===== src/rtl/fifo_drain_ctrl_pkg.sv =====
// rtl/fifo_drain_ctrl_pkg.sv - shared types and default widths for the FIFO drain controller
// Contents: drain_state_t FSM encoding, DATA_WIDTH, COUNT_WIDTH, ADDRESS_WIDTH.
package fifo_drain_ctrl_pkg;

  localparam int DATA_WIDTH    = 6;
  localparam int COUNT_WIDTH   = 8;
  // FIFO address width; the read side never needs it, it documents the FIFO depth.
  localparam int ADDRESS_WIDTH = 2;

  typedef enum logic [1:0] {
    IDLE  = 2'b00,
    RUN   = 2'b01,
    DRAIN = 2'b10
  } drain_state_t;

endpackage


===== src/rtl/skid_buffer_2.sv =====
// rtl/skid_buffer_2.sv - 2-entry in-order output buffer with push/pop/occupancy
// Ports:
//   clk, reset      : clock, asynchronous active-low reset
//   push, push_data : write push_data at the tail on this edge
//   pop             : drop the head on this edge (ignored when empty)
//   occupancy       : words held, 0..2
//   head_data       : oldest word held
//   overflow        : a push arrived while full without a matching pop; the word is dropped
module skid_buffer_2
  import fifo_drain_ctrl_pkg::*;
#(
  parameter int WIDTH = DATA_WIDTH
) (
  input  logic             clk,
  input  logic             reset,
  input  logic             push,
  input  logic [WIDTH-1:0] push_data,
  input  logic             pop,
  output logic [1:0]       occupancy,
  output logic [WIDTH-1:0] head_data,
  output logic             overflow
);

  logic [WIDTH-1:0] slot0;
  logic [WIDTH-1:0] slot1;
  logic [1:0]       occ;
  logic             pop_eff;

  assign pop_eff   = pop && (occ != 2'd0);
  assign overflow  = push && !pop_eff && (occ == 2'd2);
  assign occupancy = occ;
  assign head_data = slot0;

  // slot0 is always the head; a pop shifts slot1 forward.
  always_ff @(posedge clk or negedge reset) begin
    if (!reset) begin
      slot0 <= '0;
      slot1 <= '0;
      occ   <= 2'd0;
    end else begin
      case ({push, pop_eff})
        2'b10: begin
          if (occ == 2'd0) begin
            slot0 <= push_data;
          end else if (occ == 2'd1) begin
            slot1 <= push_data;
          end
          if (occ != 2'd2) begin
            occ <= occ + 2'd1;
          end
        end
        2'b01: begin
          slot0 <= slot1;
          occ   <= occ - 2'd1;
        end
        2'b11: begin
          // Occupancy unchanged; the head advances and the new word lands at the tail.
          if (occ == 2'd1) begin
            slot0 <= push_data;
          end else begin
            slot0 <= slot1;
            slot1 <= push_data;
          end
        end
        default: begin
        end
      endcase
    end
  end

endmodule


===== src/rtl/fifo_drain_ctrl.sv =====
// rtl/fifo_drain_ctrl.sv - read-side controller draining the transmission-layer FIFO
// Ports:
//   clk, reset             : clock, asynchronous active-low reset
//   enable                 : 1 = issue FIFO reads, 0 = stop reading and drain the buffer
//   empty_fifo, error      : FIFO status flags
//   data_out               : FIFO read data, valid the cycle after rd_enable
//   rd_enable              : FIFO read strobe (combinational)
//   ready_out, valid_out   : downstream handshake
//   data_o                 : head of the output buffer
//   word_count             : completed downstream transfers, wraps
//   error_sticky           : latched FIFO error or buffer overflow
module fifo_drain_ctrl
  import fifo_drain_ctrl_pkg::*;
#(
  parameter int data_width  = DATA_WIDTH,
  parameter int count_width = COUNT_WIDTH
) (
  input  logic                   clk,
  input  logic                   reset,
  input  logic                   enable,
  input  logic                   empty_fifo,
  input  logic                   error,
  input  logic [data_width-1:0]  data_out,
  output logic                   rd_enable,
  input  logic                   ready_out,
  output logic                   valid_out,
  output logic [data_width-1:0]  data_o,
  output logic [count_width-1:0] word_count,
  output logic                   error_sticky
);

  drain_state_t state;
  drain_state_t state_nxt;
  logic         inflight;
  logic         pop;
  logic         overflow;
  logic [1:0]   occupancy;
  logic [2:0]   committed;

  assign pop       = valid_out && ready_out;
  assign valid_out = (occupancy != 2'd0);

  // Words already owned by the buffer (held or in flight) after this cycle's pop;
  // a pop this cycle frees room for a read in the same cycle.
  assign committed = {1'b0, occupancy} + {2'b00, inflight} - {2'b00, pop};

  skid_buffer_2 #(
    .WIDTH(data_width)
  ) u_buf (
    .clk       (clk),
    .reset     (reset),
    .push      (inflight),
    .push_data (data_out),
    .pop       (pop),
    .occupancy (occupancy),
    .head_data (data_o),
    .overflow  (overflow)
  );

  always_comb begin
    state_nxt = state;
    rd_enable = (state == RUN) && enable && !empty_fifo && (committed < 3'd2);
    case (state)
      IDLE: begin
        if (enable) state_nxt = RUN;
      end
      RUN: begin
        if (!enable) state_nxt = DRAIN;
      end
      DRAIN: begin
        if (enable) begin
          state_nxt = RUN;
        end else if ((occupancy == 2'd0) && !inflight) begin
          state_nxt = IDLE;
        end
      end
      default: state_nxt = IDLE;
    endcase
  end

  always_ff @(posedge clk or negedge reset) begin
    if (!reset) begin
      state        <= IDLE;
      inflight     <= 1'b0;
      word_count   <= '0;
      error_sticky <= 1'b0;
    end else begin
      state    <= state_nxt;
      inflight <= rd_enable;
      if (pop) begin
        word_count <= word_count + {{(count_width-1){1'b0}}, 1'b1};
      end
      if (error || overflow) begin
        error_sticky <= 1'b1;
      end
    end
  end

endmodule


===== config.mk =====
export PLATFORM = asap7
export DESIGN_NAME = fifo_drain_ctrl
export DESIGN_NICKNAME = d
export VERILOG_FILES = /design/src/rtl/fifo_drain_ctrl_pkg.sv /design/src/rtl/skid_buffer_2.sv /design/src/rtl/fifo_drain_ctrl.sv
export SDC_FILE = /design/constraint.sdc
export NUM_CORES = 1
export LEC_CHECK = 0
export BUFFER_PORTS_ARGS = -buffer_cell BUFx2_ASAP7_75t_R
export CAP_MARGIN = 20
export CORE_MARGIN = 1
export CORE_UTILIZATION = 54
export CORNER = BC
export CTS_CLUSTER_DIAMETER = 30
export DETAILED_ROUTE_END_ITERATION = 12
export GPL_TIMING_DRIVEN = 0
export PLACE_DENSITY_LB_ADDON = 0.05
export SYNTH_ARGS = -nofsm -noshare
export SYNTH_HDL_FRONTEND = slang
export SYNTH_SLANG_ARGS = --single-unit

===== constraint.sdc =====
# times in ps, capacitances in fF
create_clock -name clk -period 210 [get_ports clk]
set_input_delay 21 -clock clk [delete_from_list [all_inputs] [get_ports clk]]
set_output_delay 21 -clock clk [all_outputs]
set_load 3 [all_outputs]

==> flow_summary_export.csv, run 1 <==
group,metric,value,unit
status,status,"completed",
power,p_comb_share,42.0,%
routing,vias,1272,
setup_path,critPathCapture,"rd_enable",
placed_design,dpl-instance-area,22.5,um^2
timing,grt_setup_unrepaired,"false",
timing,max_freq,4940,MHz
yosys,syn_inst,119,
power,switching_share,35.8,%
routing,wl_per_cell,1.43,um
placed_design,io_buffers,27,
setup_path,arrival,182,ps
cells_and_area,nets,201,
clock_tree,numCtsBuffers,3,
routing,ant_nets,0,
timing,period_share,96.5,%
timing,tightest_slew,81.4,ps
routing,via_per_inst,5.55,
cells_and_area,design_area,23.7,um^2
clock_tree,clk_latency,36,ps
placed_design,hpwl,239,um
routing,wirelength,327,um
clock_tree,htree_levels,1,
clock_tree,clk_pin_slew,30,ps
timing,max_slew_margin,74.6,%
setup_path,r2r_cells,5,
yosys,synth_warnings,1,
setup_path,r2r_end,"word_count[7]",
global_routing,grt_pass1_wl,559,um
yosys,synthFlopType,"DFFASRHQNx1",
setup_path,r2r_slack,28,ps
clock_tree,cts-root-buf,"BUFx2",
setup_path,worstSetupStartpointType,"flop",
floorplan,initial_core_util,55.6,%
timing,skew,2.75,ps
power,internal_power,403,uW
timing,setup_viol,0,
power,power_density,26400,nW/um^2
floorplan,die_x,7.81,um
power,clkPwrFrac,11.6,%
yosys,synth_area_per_cell,0.153,um^2
global_routing,grt_usage,7.31,%
yosys,netlist.area_leader.share,54.1,%
yosys,synthesis.area,18.2,um^2
setup_path,crit_path_start,"u_buf.occupancy[0]",
setup_path,critical_path.endpoint_type,"primary output",
worst_hold_path,hp-class,"primary input to async pin",
clock_tree,clockBufferDepth,2,
setup_path,worstReg2RegStart,"u_buf.occupancy[0]",
cells_and_area,diodes,0,
yosys,ys_seq_area_share,54.1,%
yosys,async_reset_ff_share,100,%
global_routing,grt_pass1_vias,1268,
global_routing,gr-total-overflow,0,
cells_and_area,drive_gt1_share,39.0,%
floorplan,design.core.area,32.8,um^2
yosys,synthTopCellsByArea,"DFFASRHQNx1 (54%), INVx1 (7.2%), OA222x2 (5.8%)",
routing,drc,0,
setup_path,crit_type,"flop to primary output",
cells_and_area,syn_to_final_growth,30.2,%
power,p_leak,0.0112,uW
setup_path,crit_fanout,4,
routing,first_pass_iters,2,
placed_design,gp_congestion,0.506,
yosys,yosysTopAreaCell,"DFFASRHQNx1",
timing,fin_crit,203,ps
setup_path,crit_required,189,ps
floorplan,ioPinCount,29,
floorplan,die-area,61.0,um^2
global_routing,grt_max_degree,27,
yosys,synth_cell_type_count,27,
clock_tree,numClockSinks,26,
routing,drt_iter0_drc,23,
timing,setup_tns,0,ps
power,pwr-share-seq,46.4,%
yosys,yosys_register_bits,26,
power,irDropWorstVdd,12.4,mV
floorplan,num_rows,21,
job,maxCapViolCount,0,
timing,hold_violations,0,
floorplan,die_y,7.81,um
power,p_sw,225,uW
clock_tree,tritoncts,"built",
timing,drv_slew,0,
## metrics by stage
step | hold WS [ps] | power (uW) | utilization [%] | setup WS, ps | instances
6_report | 3.51 | 628 | 72.5 | 7.39 | 229
3_5_place_dp | 35.7 | 554 | 68.7 | 35.2 | 213
4_1_cts | 0.623 | 628 | 71.7 | 1.11 | 226
5_1_grt | 3.80 | 649 | 72.5 | 0.413 | 229
2_1_floorplan | 4.10 | 480 | - | 41.4 | 144
3_3_place_gp | 35.3 | 548 | 68.7 | 36.0 | 213
## cell families (layout without fill, tap and decap cells)
logic type      count (synthesis)  count (layout)  synth area share [%]
flops                          26              26                  54.1
other cells                     1              26                 0.240
xor+xnor                        7               7                  6.32
simple gates                   25              25                  13.3
buf+inv                        35              78                  9.60
compound gates                 25              25                  16.5
## layer usage
metal  up-vias  global-route usage [%]  wire length (um)  part of all wire, %
M7           -                       0                 0                    0
M6           0                       0                 0                    0
M5           0                    2.59                13                  4.0
M4          15                    3.06                33                   10
M3          77                    15.5               167                   51
M2         690                    14.8               112                   34
M1         490                       -                 -                    -
## power by group through the flow
stage	Sequential, uW	Combinational (uW)	Clock, uW
6_report	291	264	72.8
5_1_grt	294	276	78.2
4_1_cts	291	264	73.7
3_5_place_dp	297	256	0
3_3_place_gp	296	253	0
2_1_floorplan	292	188	0
## registers in the layout (all words and copies together) (netlist names)
| register | count |
|---|---|
| word_count | 8 |
| u_buf.head_data | 6 |
| u_buf.slot1 | 6 |
| state | 2 |
| u_buf.occupancy | 2 |
| error_sticky | 1 |
| inflight | 1 |
## synthesized netlist by cell type (all sizes together) (2+ instances only)
master     count
AO21          10
OA21           2
INV           32
OR4            2
OA211          4
OR3            6
DFFASRHQN     26
NAND2          3
OAI21          2
OA222          6
NOR2           9
AND2           3
XNOR2          7
BUF            3
## area by class of cell
type | count | area, um^2
Fill cell | 188 | 9.03
Tap cell | 42 | 1.22
Sequential cell | 26 | 9.86
Buffer | 3 | 0.306
Inverter | 32 | 1.44
Clock buffer | 3 | 0.219
Tie cell | 26 | 1.14
Multi-Input combinational cell | 57 | 6.58
Timing Repair Buffer | 40 | 2.97
## how the worst min path moves through the flow
| stage | cells past startpoint | endpoint | slack, ps |
|---|---|---|---|
| 2_1_floorplan | 0 | error_sticky | 4 |
| 3_3_place_gp | 2 | state[0] | 35 |
| 3_5_place_dp | 2 | state[0] | 36 |
| 4_1_cts | 3 | inflight | 0.6 |
| 5_1_grt | 3 | state[0] | 4 |
| 6_report | 2 | u_buf.head_data[5] | 4 |
## timing repair
action	4_1_cts	5_1_grt
setup endpoints to repair	1	1
endpoints found under the hold margin	40	1
gates resized for setup	0	0
hold buffers	8	1
pin swaps	0	0
setup buffers	2	2
## cells in the final DEF, fill, tap and decap left out, types with 2 or more instances in the layout
cell type	netlist	routed
TIEHIx1	1	26
XNOR2x2	5	5
NOR2x1	9	9
OA222x2	6	6
OA21x2	2	2
INVx1	30	30
OR3x1	3	3
BUFx2	1	40
AO21x1	10	10
XNOR2x1	2	2
NAND2x1	3	3
BUFx3	1	5
OR3x2	2	2
AND2x2	2	2
OAI21x1	2	2
DFFASRHQNx1	26	26
OA211x2	4	4
## worst max-delay path: stages, from the launching register on
cell         delay (ps)
DFFASRHQNx1          53
OA21x2               25
AO21x1               16
AND5x1               32
BUFx2                19
(Power assumes the default switching activity.)
==> run 2, diff against run 1 <==
--- a/config.mk
+++ b/config.mk
@@ -7,9 +7,9 @@
 export LEC_CHECK = 0
 export BUFFER_PORTS_ARGS = -buffer_cell BUFx2_ASAP7_75t_R
 export CAP_MARGIN = 20
-export CORE_MARGIN = 1
-export CORE_UTILIZATION = 54
+export CORE_UTILIZATION = 56
 export CORNER = BC
+export CTS_BUF_LIST = BUFx8_ASAP7_75t_R
 export CTS_CLUSTER_DIAMETER = 30
 export DETAILED_ROUTE_END_ITERATION = 12
 export GPL_TIMING_DRIVEN = 0
==> run 2 against run 1 <==
  * Setup slack got worse by 1.5 ps
  * Critical path depth stayed put
  * Sequential power is essentially flat
  * Maximum frequency down 0.73%
  * Clock skew is 1.1 ps lower
  * Count of clock-buffer cells in the layout up 1
  * Critical path type unchanged
==> flow_summary_export.csv, run 2 (synthesis gave the netlist of run 1 again) <==
group,metric,value,unit
status,status,"completed",
routing,vias,1244,
setup_path,crit_family,"flip-flops",
timing,tightest_slew,84.3,ps
cells_and_area,nets,195,
setup_path,critical_path.endpoint_type,"primary output",
timing,period_share,97.2,%
cells_and_area,layout_common_cells,"BUFx2 (33), INVx1 (30), DFFASRHQNx1 (26), TIEHIx1 (26), AO21x1 (10)",
clock_tree,clk_pin_slew,13,ps
timing,setup_tns,0,ps
routing,wirelength,317,um
timing,holdWs,0.201,ps
worst_hold_path,worstHoldStart,"data_out[2]",
timing,hold_violations,0,
floorplan,num_rows,20,
setup_path,crit_required,189,ps
cells_and_area,regMostFlops,"word_count",
setup_path,cpPeakStageDelay,55,ps
routing,wl_m2,104,um
setup_path,arrival,183,ps
clock_tree,numCtsBuffers,3,
setup_path,crit_fanout,6,
timing,grt_setup_unrepaired,"false",
clock_tree,clockBufferDepth,2,
setup_path,r2r_slack,29,ps
cells_and_area,final_common_cell,"BUFx2",
power,p_leak,0.0112,uW
power,internal_power,469,uW
floorplan,die_x,7.70,um
clock_tree,cts-root-buf,"BUFx8",
floorplan,die_y,7.70,um
cells_and_area,drive_gt1_share,37.4,%
setup_path,crit_type,"flop to primary output",
power,clkPwrFrac,20.5,%
global_routing,grt_usage,7.12,%
clock_tree,numClockSinks,26,
routing,m4_length,29,um
setup_path,worstReg2RegStart,"u_buf.occupancy[0]",
timing,max_slew_margin,73.6,%
worst_hold_path,hold_depth,2,
placed_design,io_buffers,27,
global_routing,grt_max_degree,27,
setup_path,worstSetupStartpointType,"flop",
timing,setup_viol,0,
timing,fin_crit,204,ps
worst_hold_path,hp-class,"primary input to flop",
job,maxCapViolCount,0,
routing,wl_per_cell,1.43,um
routing,first_pass_iters,2,
timing,skew,1.64,ps
worst_hold_path,whs_endpoint,"u_buf.slot1[2]",
routing,via_per_inst,5.60,
clock_tree,cts_resized,0,
floorplan,design.core.area,30.6,um^2
clock_tree,tritoncts,"built",
global_routing,gr-total-overflow,0,
timing,max_freq,4900,MHz
setup_path,crit_buf_inv,1,
timing,drv_slew,0,
floorplan,ioPinCount,29,
placed_design,gp_congestion,0.498,
power,irDropWorstVdd,14.2,mV
cells_and_area,syn_to_final_growth,30.0,%
clock_tree,htree_levels,1,
power,p_comb_share,37.4,%
routing,drc,0,
power,p_sw,227,uW
placed_design,hpwl,231,um
clock_tree,clk_latency,35,ps
cells_and_area,diodes,0,
setup_path,r2r_end,"word_count[7]",
floorplan,die-area,59.4,um^2
routing,dr_wl_m3,165,um
global_routing,grt_pass1_wl,553,um
cells_and_area,fill_cells,169,
global_routing,grt_pass1_vias,1246,
power,pwr-share-seq,42.1,%
power,switching_share,32.6,%
setup_path,crit_slowest_cell,"DFFASRHQNx1",
floorplan,initial_core_util,59.5,%
routing,drt_iter0_drc,26,
routing,ant_nets,0,
setup_path,path_cells,"OA21x2 -> AO21x1 -> AND5x1 -> BUFx2",
setup_path,r2r_cells,5,
cells_and_area,largest_reg_flops,8,
power,power_density,29400,nW/um^2
==> run 2: power by group through the flow <==
stage / logic, uW / registers (uW) / clock network (uW)
finish: 260 / 293 / 143
global route: 273 / 297 / 150
CTS: 262 / 293 / 144
detailed placement: 256 / 297 / 0
global placement: 252 / 296 / 0
floorplan: 188 / 292 / 0
==> run 2: layout make-up <==
class / count / area [um^2] / share of cell area, %
plain buffers: 3 / 0.306 / 1.29
clock buffers: 4 / 0.700 / 2.95
inverters: 32 / 1.44 / 6.09
multi-input cells: 57 / 6.58 / 27.8
flip-flops and latches: 26 / 9.86 / 41.6
well taps: 40 / 1.17 / 4.92
tie cells: 26 / 1.14 / 4.80
repair buffers: 34 / 2.51 / 10.6
==> run 2: what timing repair did <==
action	in CTS	in global routing
setup buffers	2	0
endpoints found under the setup margin	1	0
hold buffers	3	2
hold endpoints to repair	14	2
==> run 2: worst register-to-register path: cells and delay by family, from the launching register on <==
kind / cells / stage delay [ps]
simple gates: 3 / 86
flops: 1 / 51
buf+inv: 1 / 21
xor+xnor: 1 / 10
==> run 2: through the flow <==
stage               cells  instance area, um^2  worst slack [ps]  util, %  total power (uW)
finish                222                 23.7              5.91     77.4               696
global route          222                 23.7             0.385     77.4               720
CTS                   220                 23.5              7.13     76.9               699
detailed placement    211                 22.5              36.1     73.3               553
global placement      211                 22.5              36.3     73.3               548
floorplan             144                 19.3              41.4        -               480
==> run 2: worst max-delay path by stage <==
stage / depth (start not counted) / startpoint / slack [ps] / to
after floorplan: 4 / u_buf.occupancy[0] / 41 / word_count[7]
after global placement: 4 / u_buf.occupancy[0] / 36 / word_count[7]
after detailed placement: 4 / u_buf.occupancy[0] / 36 / word_count[7]
after CTS: 4 / u_buf.occupancy[1] / 7 / rd_enable
after global routing: 4 / u_buf.occupancy[1] / 0.4 / rd_enable
final: 4 / u_buf.occupancy[1] / 6 / rd_enable
==> run 2: routing by layer <==
layer,vias up,global-route usage (%),part of all wire (%)
M1,478,-,-
M6,0,0,0
M2,673,14.5,33
M4,22,2.38,9.1
M7,-,0,0
M5,0,2.36,5.4
M3,71,15.4,52
==> run 3, diff against run 2 <==
--- a/config.mk
+++ b/config.mk
@@ -13,7 +13,7 @@
 export CTS_CLUSTER_DIAMETER = 30
 export DETAILED_ROUTE_END_ITERATION = 12
 export GPL_TIMING_DRIVEN = 0
-export PLACE_DENSITY_LB_ADDON = 0.05
+export PLACE_DENSITY = 0.91
 export SYNTH_ARGS = -nofsm -noshare
 export SYNTH_HDL_FRONTEND = slang
 export SYNTH_SLANG_ARGS = --single-unit
==> run 3 against run 2 <==
  * Core utilization is 0.76 points higher
  * Largest cell class unchanged
  * Global-route usage up 0.24 points
  * Register-to-register slack about the same
  * Maximum frequency shrank 0.21%
==> flow_summary_export.csv, run 3 (synthesis gave the netlist of run 1 again) <==
group,metric,value,unit
routing,drc,0,
job,maxCapViolCount,0,
setup_path,r2r_cells,5,
cells_and_area,regMostFlops,"word_count",
timing,hold_violations,0,
placed_design,gp_congestion,0.516,
cells_and_area,final_common_cell,"BUFx2",
cells_and_area,seq_area,9.86,um^2
placed_design,hpwl,246,um
setup_path,worstSetupStartpointType,"flop",
clock_tree,numCtsBuffers,3,
worst_hold_path,hp-class,"primary input to flop",
routing,wirelength,339,um
setup_path,crit_required,189,ps
power,power_density,29300,nW/um^2
clock_tree,clockBufferDepth,2,
worst_hold_path,hold_depth,2,
floorplan,die-area,59.4,um^2
status,status,"completed",
setup_path,arrival,184,ps
floorplan,initial_core_util,59.5,%
floorplan,die_y,7.70,um
setup_path,crit_path_start,"u_buf.occupancy[1]",
cells_and_area,syn_to_final_growth,31.3,%
floorplan,ioPinCount,29,
timing,setup_tns,0,ps
cells_and_area,drive_gt1_share,38.4,%
setup_path,crit_type,"flop to primary output",
routing,via_per_inst,5.88,
global_routing,grt_pass1_wl,546,um
global_routing,grt_max_degree,27,
routing,vias,1323,
cells_and_area,final_core_util,78.1,%
clock_tree,clk_latency,35,ps
setup_path,crit_fanout,6,
clock_tree,cts_resized,0,
global_routing,grt_usage,7.37,%
cells_and_area,multi_input_area,6.58,um^2
setup_path,r2r_slack,30,ps
floorplan,num_rows,20,
placed_design,io_buffers,27,
power,irDropWorstVdd,13.0,mV
cells_and_area,largest_reg_flops,8,
timing,skew,1.12,ps
routing,ant_nets,0,
floorplan,die_x,7.70,um
setup_path,critical_path.endpoint_type,"primary output",
cells_and_area,layout_common_cells,"BUFx2 (35), INVx1 (30), DFFASRHQNx1 (26), TIEHIx1 (26), AO21x1 (10)",
cells_and_area,diodes,0,
timing,grt_setup_unrepaired,"false",
timing,period_share,97.4,%
timing,max_freq,4890,MHz
global_routing,grt_pass1_vias,1245,
cells_and_area,fill_cells,146,
routing,first_pass_iters,3,
placed_design,post-place-cells,211,
routing,wl_per_cell,1.51,um
cells_and_area,layoutNonFillerInstCount,225,
clock_tree,cts-root-buf,"BUFx8",
clock_tree,numClockSinks,26,
timing,max_slew_margin,73.7,%
global_routing,gr-total-overflow,0,
setup_path,worstReg2RegStart,"u_buf.occupancy[0]",
clock_tree,htree_levels,1,
floorplan,design.core.area,30.6,um^2
timing,setup_viol,0,
clock_tree,clk_pin_slew,13,ps
clock_tree,tritoncts,"built",
cells_and_area,nets,198,
routing,drt_iter0_drc,34,
power,p_leak,0.0114,uW
timing,fin_crit,205,ps
timing,holdWs,0.413,ps
worst_hold_path,worstHoldStart,"data_out[0]",
timing,tightest_slew,84.0,ps
timing,drv_slew,0,
## run 3: cell types whose count changed in the layout (fill, tap and decap cells not counted)
cell / before / now
BUFx2: 33 / 35
BUFx3: 3 / 4
## run 3: final cells by class
type                            count  area share (%)
Buffer                              3            1.28
Clock buffer                        4            2.93
Inverter                           32            6.03
Multi-Input combinational cell     57            27.5
Sequential cell                    26            41.2
Tap cell                           40            4.88
Tie cell                           26            4.75
Timing Repair Buffer               37            11.5
## run 3: power by group
part / leakage (uW) / internal, uW / switching, uW / total [uW]
registers: 0.00306 / 252 / 40.9 / 293
clock network: 0.000609 / 86.3 / 57.3 / 144
logic: 0.00777 / 132 / 131 / 263
## run 3: routing by layer
layer  GRT usage, %  routed length (um)  share of wire, %  vias to the layer above
M7                0                   0                 0                        -
M6                0                   0                 0                        0
M5             4.08                  19               5.6                        0
M4             2.31                  41                12                       22
M3             15.0                 179                53                      121
M2             14.8                  99                29                      696
M1                -                   -                 -                      484
## run 3: per-stage QoR
stage / total power [uW] / area (um^2) / setup WS (ps)
floorplan: 480 / 19.3 / 41.4
global placement: 548 / 22.5 / 36.4
detailed placement: 555 / 22.5 / 35.4
CTS: 699 / 23.7 / 0.616
global route: 721 / 23.9 / 1.21
finish: 700 / 23.9 / 5.48
## run 3: final timing paths
check / to
min in group asynchronous: u_buf.slot1[3]
hold reg to reg: word_count[7]
setup reg to reg: word_count[7]
max in group asynchronous: state[0]
hold / removal: u_buf.slot1[0]
setup / recovery: rd_enable
## run 3: critical path: stages (launching register included)
cell         delay (ps)
DFFASRHQNx1          55
OA21x2               25
AO21x1               16
AND5x1               32
BUFx2                19
## run 3: what timing repair did
action	CTS	global route
hold buffers	7	0
endpoints found under the hold margin	32	0
setup buffers	0	3
endpoints found under the setup margin	0	1
